==> config.mk <==
export PLATFORM = asap7
export DESIGN_NAME = vga_mode_seq
export DESIGN_NICKNAME = d
export VERILOG_FILES = /design/src/rtl/vga_mode_pkg.sv /design/src/rtl/vga_axil_wr_single.sv /design/src/rtl/vga_mode_seq.sv
export SDC_FILE = /design/constraint.sdc
export NUM_CORES = 1
export LEC_CHECK = 0
export BUFFER_PORTS_ARGS = -buffer_cell BUFx4_ASAP7_75t_R
export CAP_MARGIN = 20
export CORE_MARGIN = 3
export CORE_UTILIZATION = 40
export CORNER = TC
export CTS_BUF_LIST = BUFx8_ASAP7_75t_R
export CTS_CLUSTER_DIAMETER = 10
export CTS_CLUSTER_SIZE = 24
export DETAILED_ROUTE_END_ITERATION = 8
export GPL_ROUTABILITY_DRIVEN = 0
export GPL_TIMING_DRIVEN = 0
export PLACE_DENSITY = 0.66
export SYNTH_ARGS = -nofsm -noshare
export SYNTH_HDL_FRONTEND = slang
export SYNTH_SLANG_ARGS = --single-unit
==> constraint.sdc <==
# times in ps, capacitances in fF
create_clock -name aclk -period 860 [get_ports aclk]
set_input_delay 172 -clock aclk [delete_from_list [all_inputs] [get_ports aclk]]
set_output_delay 172 -clock aclk [all_outputs]
set_load 2 [all_outputs]
==> src/rtl/vga_mode_pkg.sv <==
// Shared types, register map and the per-mode timing programme for vga_mode_seq.
// Each table row is the full 10-write sequence: disable, eight timing registers, enable.
package vga_mode_pkg;

    localparam int MODE_COUNT = 4;
    localparam int SEQ_LEN    = 10;
    localparam logic [3:0] LAST_IDX = 4'd9;

    localparam logic [11:0] REG_CTRL   = 12'h000;
    localparam logic [11:0] REG_H_ACT  = 12'h010;
    localparam logic [11:0] REG_H_FP   = 12'h014;
    localparam logic [11:0] REG_H_SYNC = 12'h018;
    localparam logic [11:0] REG_H_BP   = 12'h01C;
    localparam logic [11:0] REG_V_ACT  = 12'h020;
    localparam logic [11:0] REG_V_FP   = 12'h024;
    localparam logic [11:0] REG_V_SYNC = 12'h028;
    localparam logic [11:0] REG_V_BP   = 12'h02C;

    localparam logic [1:0] ERR_NONE     = 2'd0;
    localparam logic [1:0] ERR_RESP     = 2'd1;
    localparam logic [1:0] ERR_TIMEOUT  = 2'd2;
    localparam logic [1:0] ERR_READBACK = 2'd3;

    typedef enum logic [2:0] {
        S_IDLE, S_WR, S_WRESP, S_RD, S_RDATA, S_NEXT, S_DONE, S_ERR
    } seq_state_t;

    typedef enum logic [1:0] {P_IDLE, P_ADDR, P_RESP} wr_phase_t;

    typedef struct packed {
        logic [15:0] h_act, h_fp, h_sync, h_bp, v_act, v_fp, v_sync, v_bp;
    } timing_t;

    typedef struct packed {
        logic [11:0] addr;
        logic [31:0] data;
    } reg_wr_t;

    typedef reg_wr_t [SEQ_LEN-1:0] mode_row_t;
    typedef mode_row_t [MODE_COUNT-1:0] mode_table_t;

    localparam timing_t T_640X480  = '{16'd640,  16'd16,  16'd96,  16'd48,  16'd480, 16'd10, 16'd2, 16'd33};
    localparam timing_t T_800X600  = '{16'd800,  16'd40,  16'd128, 16'd88,  16'd600, 16'd1,  16'd4, 16'd23};
    localparam timing_t T_1024X768 = '{16'd1024, 16'd24,  16'd136, 16'd160, 16'd768, 16'd3,  16'd6, 16'd29};
    localparam timing_t T_1280X720 = '{16'd1280, 16'd110, 16'd40,  16'd220, 16'd720, 16'd5,  16'd5, 16'd20};

    function automatic mode_row_t build_row(input timing_t t);
        mode_row_t r;
        r[0] = '{REG_CTRL,   32'd0};
        r[1] = '{REG_H_ACT,  {16'd0, t.h_act}};
        r[2] = '{REG_H_FP,   {16'd0, t.h_fp}};
        r[3] = '{REG_H_SYNC, {16'd0, t.h_sync}};
        r[4] = '{REG_H_BP,   {16'd0, t.h_bp}};
        r[5] = '{REG_V_ACT,  {16'd0, t.v_act}};
        r[6] = '{REG_V_FP,   {16'd0, t.v_fp}};
        r[7] = '{REG_V_SYNC, {16'd0, t.v_sync}};
        r[8] = '{REG_V_BP,   {16'd0, t.v_bp}};
        r[9] = '{REG_CTRL,   32'd1};
        return r;
    endfunction

    // Element [0] is mode 0 (least significant slice of the packed table).
    localparam mode_table_t MODE_TABLE = {build_row(T_1280X720), build_row(T_1024X768),
                                          build_row(T_800X600),  build_row(T_640X480)};

endpackage

==> src/rtl/vga_axil_wr_single.sv <==
// One AXI4-Lite write: AW and W raised together and released independently, then B.
// A handshake that stalls for TIMEOUT cycles in either phase aborts and drops every valid/ready.
module vga_axil_wr_single
    import vga_mode_pkg::*;
#(
    parameter int TIMEOUT = 1024
)
(
    input  logic        aclk,
    input  logic        areset,
    input  logic        start,
    input  logic [11:0] addr,
    input  logic [31:0] data,
    output logic        accepted,
    output logic        resp_ok,
    output logic        resp_err,
    output logic        timeout,
    output logic [11:0] ctrl_awaddr,
    output logic        ctrl_awvalid,
    input  logic        ctrl_awready,
    output logic [31:0] ctrl_wdata,
    output logic [3:0]  ctrl_wstrb,
    output logic        ctrl_wvalid,
    input  logic        ctrl_wready,
    input  logic [1:0]  ctrl_bresp,
    input  logic        ctrl_bvalid,
    output logic        ctrl_bready
);
    localparam int CW = (TIMEOUT > 2) ? $clog2(TIMEOUT) : 1;
    localparam logic [CW-1:0] CNT_MAX = CW'(TIMEOUT - 1);

    wr_phase_t     phase_reg;
    logic [CW-1:0] cnt_reg;
    logic          awvalid_reg, wvalid_reg, bready_reg;
    logic [11:0]   awaddr_reg;
    logic [31:0]   wdata_reg;
    logic          aw_pend, w_pend;

    always_comb begin
        aw_pend  = awvalid_reg && !ctrl_awready;
        w_pend   = wvalid_reg && !ctrl_wready;
        accepted = (phase_reg == P_ADDR) && !aw_pend && !w_pend;
        resp_ok  = (phase_reg == P_RESP) && ctrl_bvalid && (ctrl_bresp == 2'b00);
        resp_err = (phase_reg == P_RESP) && ctrl_bvalid && (ctrl_bresp != 2'b00);
        // A handshake completing on the last allowed cycle still wins over the abort.
        timeout  = (cnt_reg == CNT_MAX) &&
                   (((phase_reg == P_ADDR) && !accepted) || ((phase_reg == P_RESP) && !ctrl_bvalid));
    end

    always_ff @(posedge aclk) begin
        if (areset) begin
            phase_reg   <= P_IDLE;
            cnt_reg     <= '0;
            awvalid_reg <= 1'b0;
            wvalid_reg  <= 1'b0;
            bready_reg  <= 1'b0;
            awaddr_reg  <= '0;
            wdata_reg   <= '0;
        end else begin
            case (phase_reg)
                P_IDLE: if (start) begin
                    phase_reg   <= P_ADDR;
                    awvalid_reg <= 1'b1;
                    wvalid_reg  <= 1'b1;
                    awaddr_reg  <= addr;
                    wdata_reg   <= data;
                    cnt_reg     <= '0;
                end
                P_ADDR: begin
                    awvalid_reg <= aw_pend;
                    wvalid_reg  <= w_pend;
                    if (accepted) begin
                        phase_reg  <= P_RESP;
                        bready_reg <= 1'b1;
                        cnt_reg    <= '0;
                    end else if (timeout) begin
                        phase_reg   <= P_IDLE;
                        awvalid_reg <= 1'b0;
                        wvalid_reg  <= 1'b0;
                    end else begin
                        cnt_reg <= cnt_reg + 1'b1;
                    end
                end
                P_RESP: begin
                    if (ctrl_bvalid || timeout) begin
                        phase_reg  <= P_IDLE;
                        bready_reg <= 1'b0;
                    end else begin
                        cnt_reg <= cnt_reg + 1'b1;
                    end
                end
                default: phase_reg <= P_IDLE;
            endcase
        end
    end

    assign ctrl_awaddr  = awaddr_reg;
    assign ctrl_awvalid = awvalid_reg;
    assign ctrl_wdata   = wdata_reg;
    assign ctrl_wstrb   = 4'hF;
    assign ctrl_wvalid  = wvalid_reg;
    assign ctrl_bready  = bready_reg;

endmodule

==> src/rtl/vga_mode_seq.sv <==
// Reprograms the vga timing registers from the mode table: disable, 8 timing writes, enable.
// Optional readback-verify of each write is enabled by defining VGA_MODE_SEQ_READBACK_EN.
module vga_mode_seq
    import vga_mode_pkg::*;
#(
    parameter int NUM_MODES = MODE_COUNT,
    parameter int TIMEOUT   = 1024
)
(
    input  logic                         aclk,
    input  logic                         areset,
    input  logic                         req_valid,
    output logic                         req_ready,
    input  logic [$clog2(NUM_MODES)-1:0] req_mode,
    output logic                         busy,
    output logic                         done,
    output logic                         err,
    output logic [1:0]                   err_code,
    output logic [11:0]                  ctrl_awaddr,
    output logic                         ctrl_awvalid,
    input  logic                         ctrl_awready,
    output logic [31:0]                  ctrl_wdata,
    output logic [3:0]                   ctrl_wstrb,
    output logic                         ctrl_wvalid,
    input  logic                         ctrl_wready,
    input  logic [1:0]                   ctrl_bresp,
    input  logic                         ctrl_bvalid,
    output logic                         ctrl_bready,
    output logic [11:0]                  ctrl_araddr,
    output logic                         ctrl_arvalid,
    input  logic                         ctrl_arready,
    input  logic [31:0]                  ctrl_rdata,
    input  logic [1:0]                   ctrl_rresp,
    input  logic                         ctrl_rvalid,
    output logic                         ctrl_rready
);
    seq_state_t                   state_reg, state_next;
    logic [$clog2(NUM_MODES)-1:0] mode_reg, tbl_mode;
    logic [3:0]                   idx_reg, tbl_idx;
    logic [1:0]                   err_code_reg, err_code_next;
    logic                         wr_start, wr_accepted, wr_resp_ok, wr_resp_err, wr_timeout;
    reg_wr_t                      wr_entry, cur_entry;

    // In IDLE the lookup uses the incoming request so the first write launches on the accept edge.
    always_comb begin
        tbl_mode = (state_reg == S_IDLE) ? req_mode : mode_reg;
        tbl_idx  = idx_reg;
        if (state_reg == S_IDLE)
            tbl_idx = 4'd0;
        else if (state_reg == S_NEXT && idx_reg != LAST_IDX)
            tbl_idx = idx_reg + 4'd1;
    end

    assign wr_entry  = MODE_TABLE[tbl_mode][tbl_idx];
    assign cur_entry = MODE_TABLE[mode_reg][idx_reg];

`ifdef VGA_MODE_SEQ_READBACK_EN
    localparam int CW = (TIMEOUT > 2) ? $clog2(TIMEOUT) : 1;
    localparam logic [CW-1:0] RD_CNT_MAX = CW'(TIMEOUT - 1);
    logic [CW-1:0] rd_cnt_reg;
    logic          rd_timeout;

    assign rd_timeout = (rd_cnt_reg == RD_CNT_MAX);

    always_ff @(posedge aclk) begin
        if (areset || state_next != state_reg)
            rd_cnt_reg <= '0;
        else
            rd_cnt_reg <= rd_cnt_reg + 1'b1;
    end

    assign ctrl_arvalid = (state_reg == S_RD);
    assign ctrl_araddr  = cur_entry.addr;
    assign ctrl_rready  = (state_reg == S_RDATA);
`else
    logic unused_rd;
    assign unused_rd    = ^{ctrl_arready, ctrl_rdata, ctrl_rresp, ctrl_rvalid};
    assign ctrl_arvalid = 1'b0;
    assign ctrl_araddr  = 12'h000;
    assign ctrl_rready  = 1'b0;
`endif

    always_comb begin
        state_next    = state_reg;
        err_code_next = err_code_reg;
        wr_start      = 1'b0;
        case (state_reg)
            S_IDLE: if (req_valid) begin
                state_next    = S_WR;
                err_code_next = ERR_NONE;
                wr_start      = 1'b1;
            end
            S_WR: begin
                if (wr_accepted) state_next = S_WRESP;
                else if (wr_timeout) begin
                    state_next    = S_ERR;
                    err_code_next = ERR_TIMEOUT;
                end
            end
            S_WRESP: begin
                if (wr_resp_err) begin
                    state_next    = S_ERR;
                    err_code_next = ERR_RESP;
                end else if (wr_resp_ok) begin
`ifdef VGA_MODE_SEQ_READBACK_EN
                    state_next = (idx_reg == LAST_IDX) ? S_NEXT : S_RD;
`else
                    state_next = S_NEXT;
`endif
                end else if (wr_timeout) begin
                    state_next    = S_ERR;
                    err_code_next = ERR_TIMEOUT;
                end
            end
`ifdef VGA_MODE_SEQ_READBACK_EN
            S_RD: begin
                if (ctrl_arready) state_next = S_RDATA;
                else if (rd_timeout) begin
                    state_next    = S_ERR;
                    err_code_next = ERR_TIMEOUT;
                end
            end
            S_RDATA: begin
                if (ctrl_rvalid) begin
                    if (ctrl_rresp != 2'b00) begin
                        state_next    = S_ERR;
                        err_code_next = ERR_RESP;
                    end else if (ctrl_rdata != cur_entry.data) begin
                        state_next    = S_ERR;
                        err_code_next = ERR_READBACK;
                    end else begin
                        state_next = S_NEXT;
                    end
                end else if (rd_timeout) begin
                    state_next    = S_ERR;
                    err_code_next = ERR_TIMEOUT;
                end
            end
`endif
            S_NEXT: begin
                if (idx_reg == LAST_IDX) state_next = S_DONE;
                else begin
                    state_next = S_WR;
                    wr_start   = 1'b1;
                end
            end
            default: state_next = S_IDLE;
        endcase
    end

    always_ff @(posedge aclk) begin
        if (areset) begin
            state_reg    <= S_IDLE;
            mode_reg     <= '0;
            idx_reg      <= '0;
            err_code_reg <= ERR_NONE;
        end else begin
            state_reg    <= state_next;
            err_code_reg <= err_code_next;
            if (state_reg == S_IDLE && req_valid) begin
                mode_reg <= req_mode;
                idx_reg  <= 4'd0;
            end else if (state_reg == S_NEXT) begin
                idx_reg <= tbl_idx;
            end
        end
    end

    vga_axil_wr_single #(.TIMEOUT(TIMEOUT)) u_wr (
        .aclk         (aclk),
        .areset       (areset),
        .start        (wr_start),
        .addr         (wr_entry.addr),
        .data         (wr_entry.data),
        .accepted     (wr_accepted),
        .resp_ok      (wr_resp_ok),
        .resp_err     (wr_resp_err),
        .timeout      (wr_timeout),
        .ctrl_awaddr  (ctrl_awaddr),
        .ctrl_awvalid (ctrl_awvalid),
        .ctrl_awready (ctrl_awready),
        .ctrl_wdata   (ctrl_wdata),
        .ctrl_wstrb   (ctrl_wstrb),
        .ctrl_wvalid  (ctrl_wvalid),
        .ctrl_wready  (ctrl_wready),
        .ctrl_bresp   (ctrl_bresp),
        .ctrl_bvalid  (ctrl_bvalid),
        .ctrl_bready  (ctrl_bready)
    );

    assign req_ready = (state_reg == S_IDLE);
    assign busy      = !(state_reg inside {S_IDLE, S_DONE, S_ERR});
    assign done      = (state_reg == S_DONE);
    assign err       = (state_reg == S_ERR);
    assign err_code  = err_code_reg;

endmodule

Word level (Yosys, flattened, before mapping)

Index checks and enable logic that the tools add are counted.

Flip-flop bits (word level): 70
Bits of input ports: 46
Logic and storage cells: 114
Output and inout port bits: 71

Muxes and demuxes: 43
Reductions and logical operators: 37
$lt $le $gt $ge: 2
Equality and inequality tests: 19
Add/sub/neg operators: 2

Operators by type and width:

| cell                                                | count |
|---|---|
| binary-select mux 440 bit (select 2 bit)            | 1 |
| two-way mux 440 bit                                 | 1 |
| binary-select mux 44 bit (select 4 bit)             | 1 |
| two-way mux 44 bit                                  | 1 |
| two-way mux 10 bit                                  | 4 |
| one-hot mux 10 bit (3 select lines)                 | 1 |
| two-way mux 2 bit                                   | 10 |
| two-way mux 3 bit                                   | 6 |
| logical AND 1 bit                                   | 12 |
| one-hot mux 2 bit (3 select lines)                  | 2 |
| one-hot mux 3 bit (4 select lines)                  | 1 |
| adder 10 x 1 -> 10 bit (second input constant)      | 1 |
| == test 10 bit (second input constant)              | 1 |
| == test 3 bit (second input constant)               | 3 |
| two-way mux 1 bit                                   | 9 |
| nonzero test 3 bit                                  | 3 |
| two-way mux 4 bit                                   | 2 |
| inequality test 2 bit (second input constant)       | 4 |
| one-hot mux 1 bit (2 select lines)                  | 4 |
| AND reduction 4 bit                                 | 2 |
| zero test 1 bit                                     | 7 |
| AND reduction 3 bit                                 | 2 |
| nonzero test 2 bit                                  | 3 |
| < comparator 4 x 5 -> 1 bit (second input constant) | 1 |
| 17 further kinds                                    | 21 |

Depth between registers and ports, before layout

Word-level depth: 13
Mapped depth: 10
Mapped depth without buffers: 8

Cells and area by module

From an unflattened synthesis, not the netlist that was laid out.

Cells, all modules: 517
Area, all modules: 61.673 µm²

By module, submodules not included:

| module             | cells an instance | area an instance (µm²) | times used | sequential area each (µm²) |
|---|---|---|---|---|
| vga_axil_wr_single | 310               | 38.462                 | 1          | 17.204 |
| vga_mode_seq       | 207               | 23.211                 | 1          | 3.208 |

Least setup slack after synthesis

OpenSTA, ideal clock, no wires.

Kind: input to register
Start: input port ctrl_awready
End: register state_reg[2]
Data arrival time: 387.1 ps
Setup time: 17.7 ps
Slack: 455.2 ps
Stages on the path: 7
Data required time: 842.3 ps
Cells stage by stage: OA22x2 > NAND3x1 > AO22x1 > AND2x2 > AND5x1 > OA21x2 > OA21x2

Longest elaborated chain between the ends: 13
Elaborated cells between the ends (all ways): 14

Ends and longest elaborated chain:

| what                                 | RTL line                 | text |
|---|---|---|
| from (decl)                          | vga_mode_seq.sv:21       | `input logic ctrl_awready,` |
| zero test 1 bit *                    | vga_axil_wr_single.sv:40 | `aw_pend = awvalid_reg && !ctrl_awready;` |
| logical AND 1 bit *                  | vga_axil_wr_single.sv:40 |  |
| zero test 1 bit *                    | vga_axil_wr_single.sv:42 | `accepted = (phase_reg == P_ADDR) && !aw_pend && !w_pend;` |
| logical AND 1 bit * (2 in a row)     | vga_axil_wr_single.sv:42 |  |
| zero test 1 bit                      | vga_axil_wr_single.sv:47 | `(((phase_reg == P_ADDR) && !accepted) \|\| ((phase_reg == P_RESP) && !ctrl_bvalid));` |
| logical AND 1 bit                    | vga_axil_wr_single.sv:47 |  |
| logical OR 1 bit                     | vga_axil_wr_single.sv:47 |  |
| logical AND 1 bit                    | vga_axil_wr_single.sv:46 | `timeout = (cnt_reg == CNT_MAX) &&` |
| two-way mux 3 bit (3 in a row)       | n/a                      |  |
| one-hot mux 3 bit (4 select lines) * | vga_mode_seq.sv:87       | `case (state_reg)` |
| to (signal assigned)                 | vga_mode_seq.sv:158      | `state_reg <= state_next;` |
| to (decl)                            | vga_mode_seq.sv:37       | `seq_state_t state_reg, state_next;` |

Mark *: on every way between the ends. The rest lies on a longest branch, timed or not.
A chain may end at the register's enable or synchronous reset.

Final worst setup path

Start: register state_reg[1]
End: output port done

Longest elaborated chain between the ends: 1

Ends and longest elaborated chain:

| what          | RTL line            | text |
|---|---|---|
| == test 3 bit | vga_mode_seq.sv:193 | `assign done = (state_reg == S_DONE);` |
| to (decl)     | vga_mode_seq.sv:16  | `output logic done,` |

No other way between the ends.

==> results.md <==
- Outcome: complete, no violations
- Post-route clock skew: 2.368 ps
- Setup CP Type: reg -> out
- Leak: ~52 nW
- Post-DRT Antenna Nets: 0
- Dominant cells by area after synthesis: DFFHQNx1, BUFx2, AO21x1
- Pwr Density: about 2800 nW/µm²
- DRT iter0 DRCs: between 90 and 100
- Max H-tree Level: 2
- Clock transition at path regs: roughly 16 ps
- Routed vias: approximately 3300
- M4 WL: approximately 120 µm
- Final net count: ~520
- Post-CTS setup buffer count: 0
- Startpoint Class: flip-flop
- Critical Path Max Stage Delay: 64 ps
- Highest ir drop seen on vdd: between 1000 and 1500 µV
- Clock sinks: slightly above 40
- CP cell instances: BUFx3 > INVx1 > BUFx3 > AND3x1 > BUFx4
- Area of the die: approximately 270 µm²
- Final period utilization: around half
- Initial Utilization: 41.35%
- Root buffer cell: BUFx8
- Largest net degree at the start of global routing: 12
- Placed cell area: about 52 µm²
- CTS resizes: 0
- # IOs: around 120
- Relative slew slack: between 70 and 80%
- Grt total ovfl: 0
- M2 WL: 410 µm
- Commonest non-fill, non-tap cell in the layout: BUFx2
- Die Wd: 16.54 µm
- Avg Vias per Cell: approximately 6.1
- Filler Cell Count: around 640
- Hold Vio Cnt, Final: 0
- Hold WC Path Type: reg -> reg
- WL final: roughly 1.0 mm
- Max frequency: between 2 and 2.5 GHz
- TNS Setup: 0 ps
- M3 routed WL: 461 µm
- Slowest CP cell: DFFHQNx1
- Vias in the first global route: approximately 3000
- Latest clock arrival within the worst-skew pair: 48 ps
- Max-cap violation count: 0
- Pwr Total: approximately 0.15 mW
- DR pass1 iterations: 4
- Synth Instances: about 390
- Syn_area_per_cell: about 0.11 µm²
- Seq/Total Area, Yosys: 26.90%
- Global Route Usage Sum: approximately 4.5%
- Dpl cells: 540
- Min Clock Period, post-route: around 420 ps
- Critical Path RT: around 690 ps
- Cell row count: 38
- Synth unique cells: 40
- CP most frequent cell: BUFx3
- Global-route wire length before repair: between 1.5 and 2 mm
- RSZ-0062 raised after global routing: no
- Diode count: 0
- CP Max Fanout: 10
- DRC: 0
- Fin. max-slew vios: 0
- Placed wire-length estimate: between 800 and 900 µm
- Wire length per cell: around 1.9 µm
- #FFs+latches synth: between 40 and 50
- Register area: 11.96 µm²
- Port Buffers: 32
- Post-Layout Cell Count: about 550
- Synth top area share: a little over a quarter
- Core area: roughly 110 µm²
- Die Height: approximately 17 µm
- Max reg flops: 11
- CTS tree: built
- Share of layout cells above drive strength 1: 39.41%
- YS warnings: 1
- Post-CTS Hold Fix Bufs: 0
- Most frequent cells in the layout: BUFx2, INVx1, TIELOx1
- Total CTS buffers: 5
- Area growth syn-to-layout: 19.03%
- Worst slew pin tran: between 70 and 80 ps
- CTS max path bufs: 2
- Setup violators final: 0
- Worst Path Arrival: around 250 ps
- Synth area leader: DFFHQNx1
- Final Instance Area: 52.90 µm²
- Cell Area, Synth: about 44 µm²
- Worst setup EP type: output port
- Multi-input logic area: 25.46 µm²
## cell usage after synthesis
cell and number:
NAND3x1 1, OR2x6 1, XOR2x2 1, INVx1 43, NAND2x1 19, AOI211x1 7, XNOR2x2 8, BUFx3 2
AOI22x1 4, BUFx6f 3, DFFHQNx1 41, AO21x1 27, OAI22x1 1, AND5x1 2, AO221x1 4, NOR2x1 16
AND3x1 13, OAI21x1 3, AND2x2 20, OR5x1 3, OR4x1 8, TIELOx1 1, TIEHIx1 1, AO33x2 1
AO211x2 2, AND4x1 10, OA31x2 1, NOR3x1 1, OA21x2 18, OR2x2 13, OA211x2 15, OR3x1 14
BUFx2 60, AOI21x1 10, NAND3x2 2, OA22x2 1, AO32x1 2, AO22x1 6, AOI221x1 1, INVx3 1
## layer usage
metal  vias up  global-route usage [%]
M1        1407                       -
M2        1714                   9.722
M4          49                   2.638
M5           2                   1.559
M3         177                   8.102
M6           0                       0
M7           -                       0
## through the flow
stage               utilization (%)  worst slack, ps  hold slack, ps
floorplan                         -            455.2           56.38
global placement              48.28            410.3           58.86
detailed placement            48.28            409.3           57.88
CTS                           49.21            438.0           58.85
global route                  49.21            428.0           60.47
finish                        49.21            438.4           57.75
## critical path, delay by kind of cell, from the launching register on
family	cells	cell delay, ps
buf+inv	4	107
flops	1	64
simple gates	1	28
## kinds of logic (layout without fill, tap and decap cells)
group                  after synthesis  count (layout)  synth area share [%]
AO/OA/AOI/OAI                      103             103                 27.46
XOR/XNOR                             9               9                 3.248
buffers and inverters              109             149                 15.62
flip-flops                          41              41                 26.90
other                                2              47                0.1969
AND/OR/NAND/NOR                    123             123                 26.57
## power breakdown
group	internal (mW)	switching (mW)	leakage, nW
logic	0.0208	0.0268	41.8
clock network	0.0205	0.0187	1.27
registers	0.0611	0.00197	9.06
## area by class of cell
class,count,share of cell area [%]
plain buffers,65,9.427
clock inverters,3,0.2481
tie cells,47,3.886
clock buffers,5,1.654
multi-input cells,235,48.13
well taps,76,4.190
flip-flops and latches,41,22.60
inverters,44,3.693
repair buffers,32,6.174
## final timing paths
path | cells past startpoint | end | startpoint | slack, ps
worst max-delay path | 5 | done | state_reg[1]$_SDFFE_PP0P_ | 438
worst max register to register | 10 | u_wr.ctrl_wdata[7]$_SDFFE_PP0P_ | state_reg[1]$_SDFFE_PP0P_ | 492
worst min-delay path | 1 | u_wr.ctrl_awaddr[5]$_SDFFE_PP0P_ | u_wr.ctrl_awaddr[5]$_SDFFE_PP0P_ | 58
worst min register to register | 1 | u_wr.ctrl_awaddr[5]$_SDFFE_PP0P_ | u_wr.ctrl_awaddr[5]$_SDFFE_PP0P_ | 58
Power figures use the tool's default switching activity.
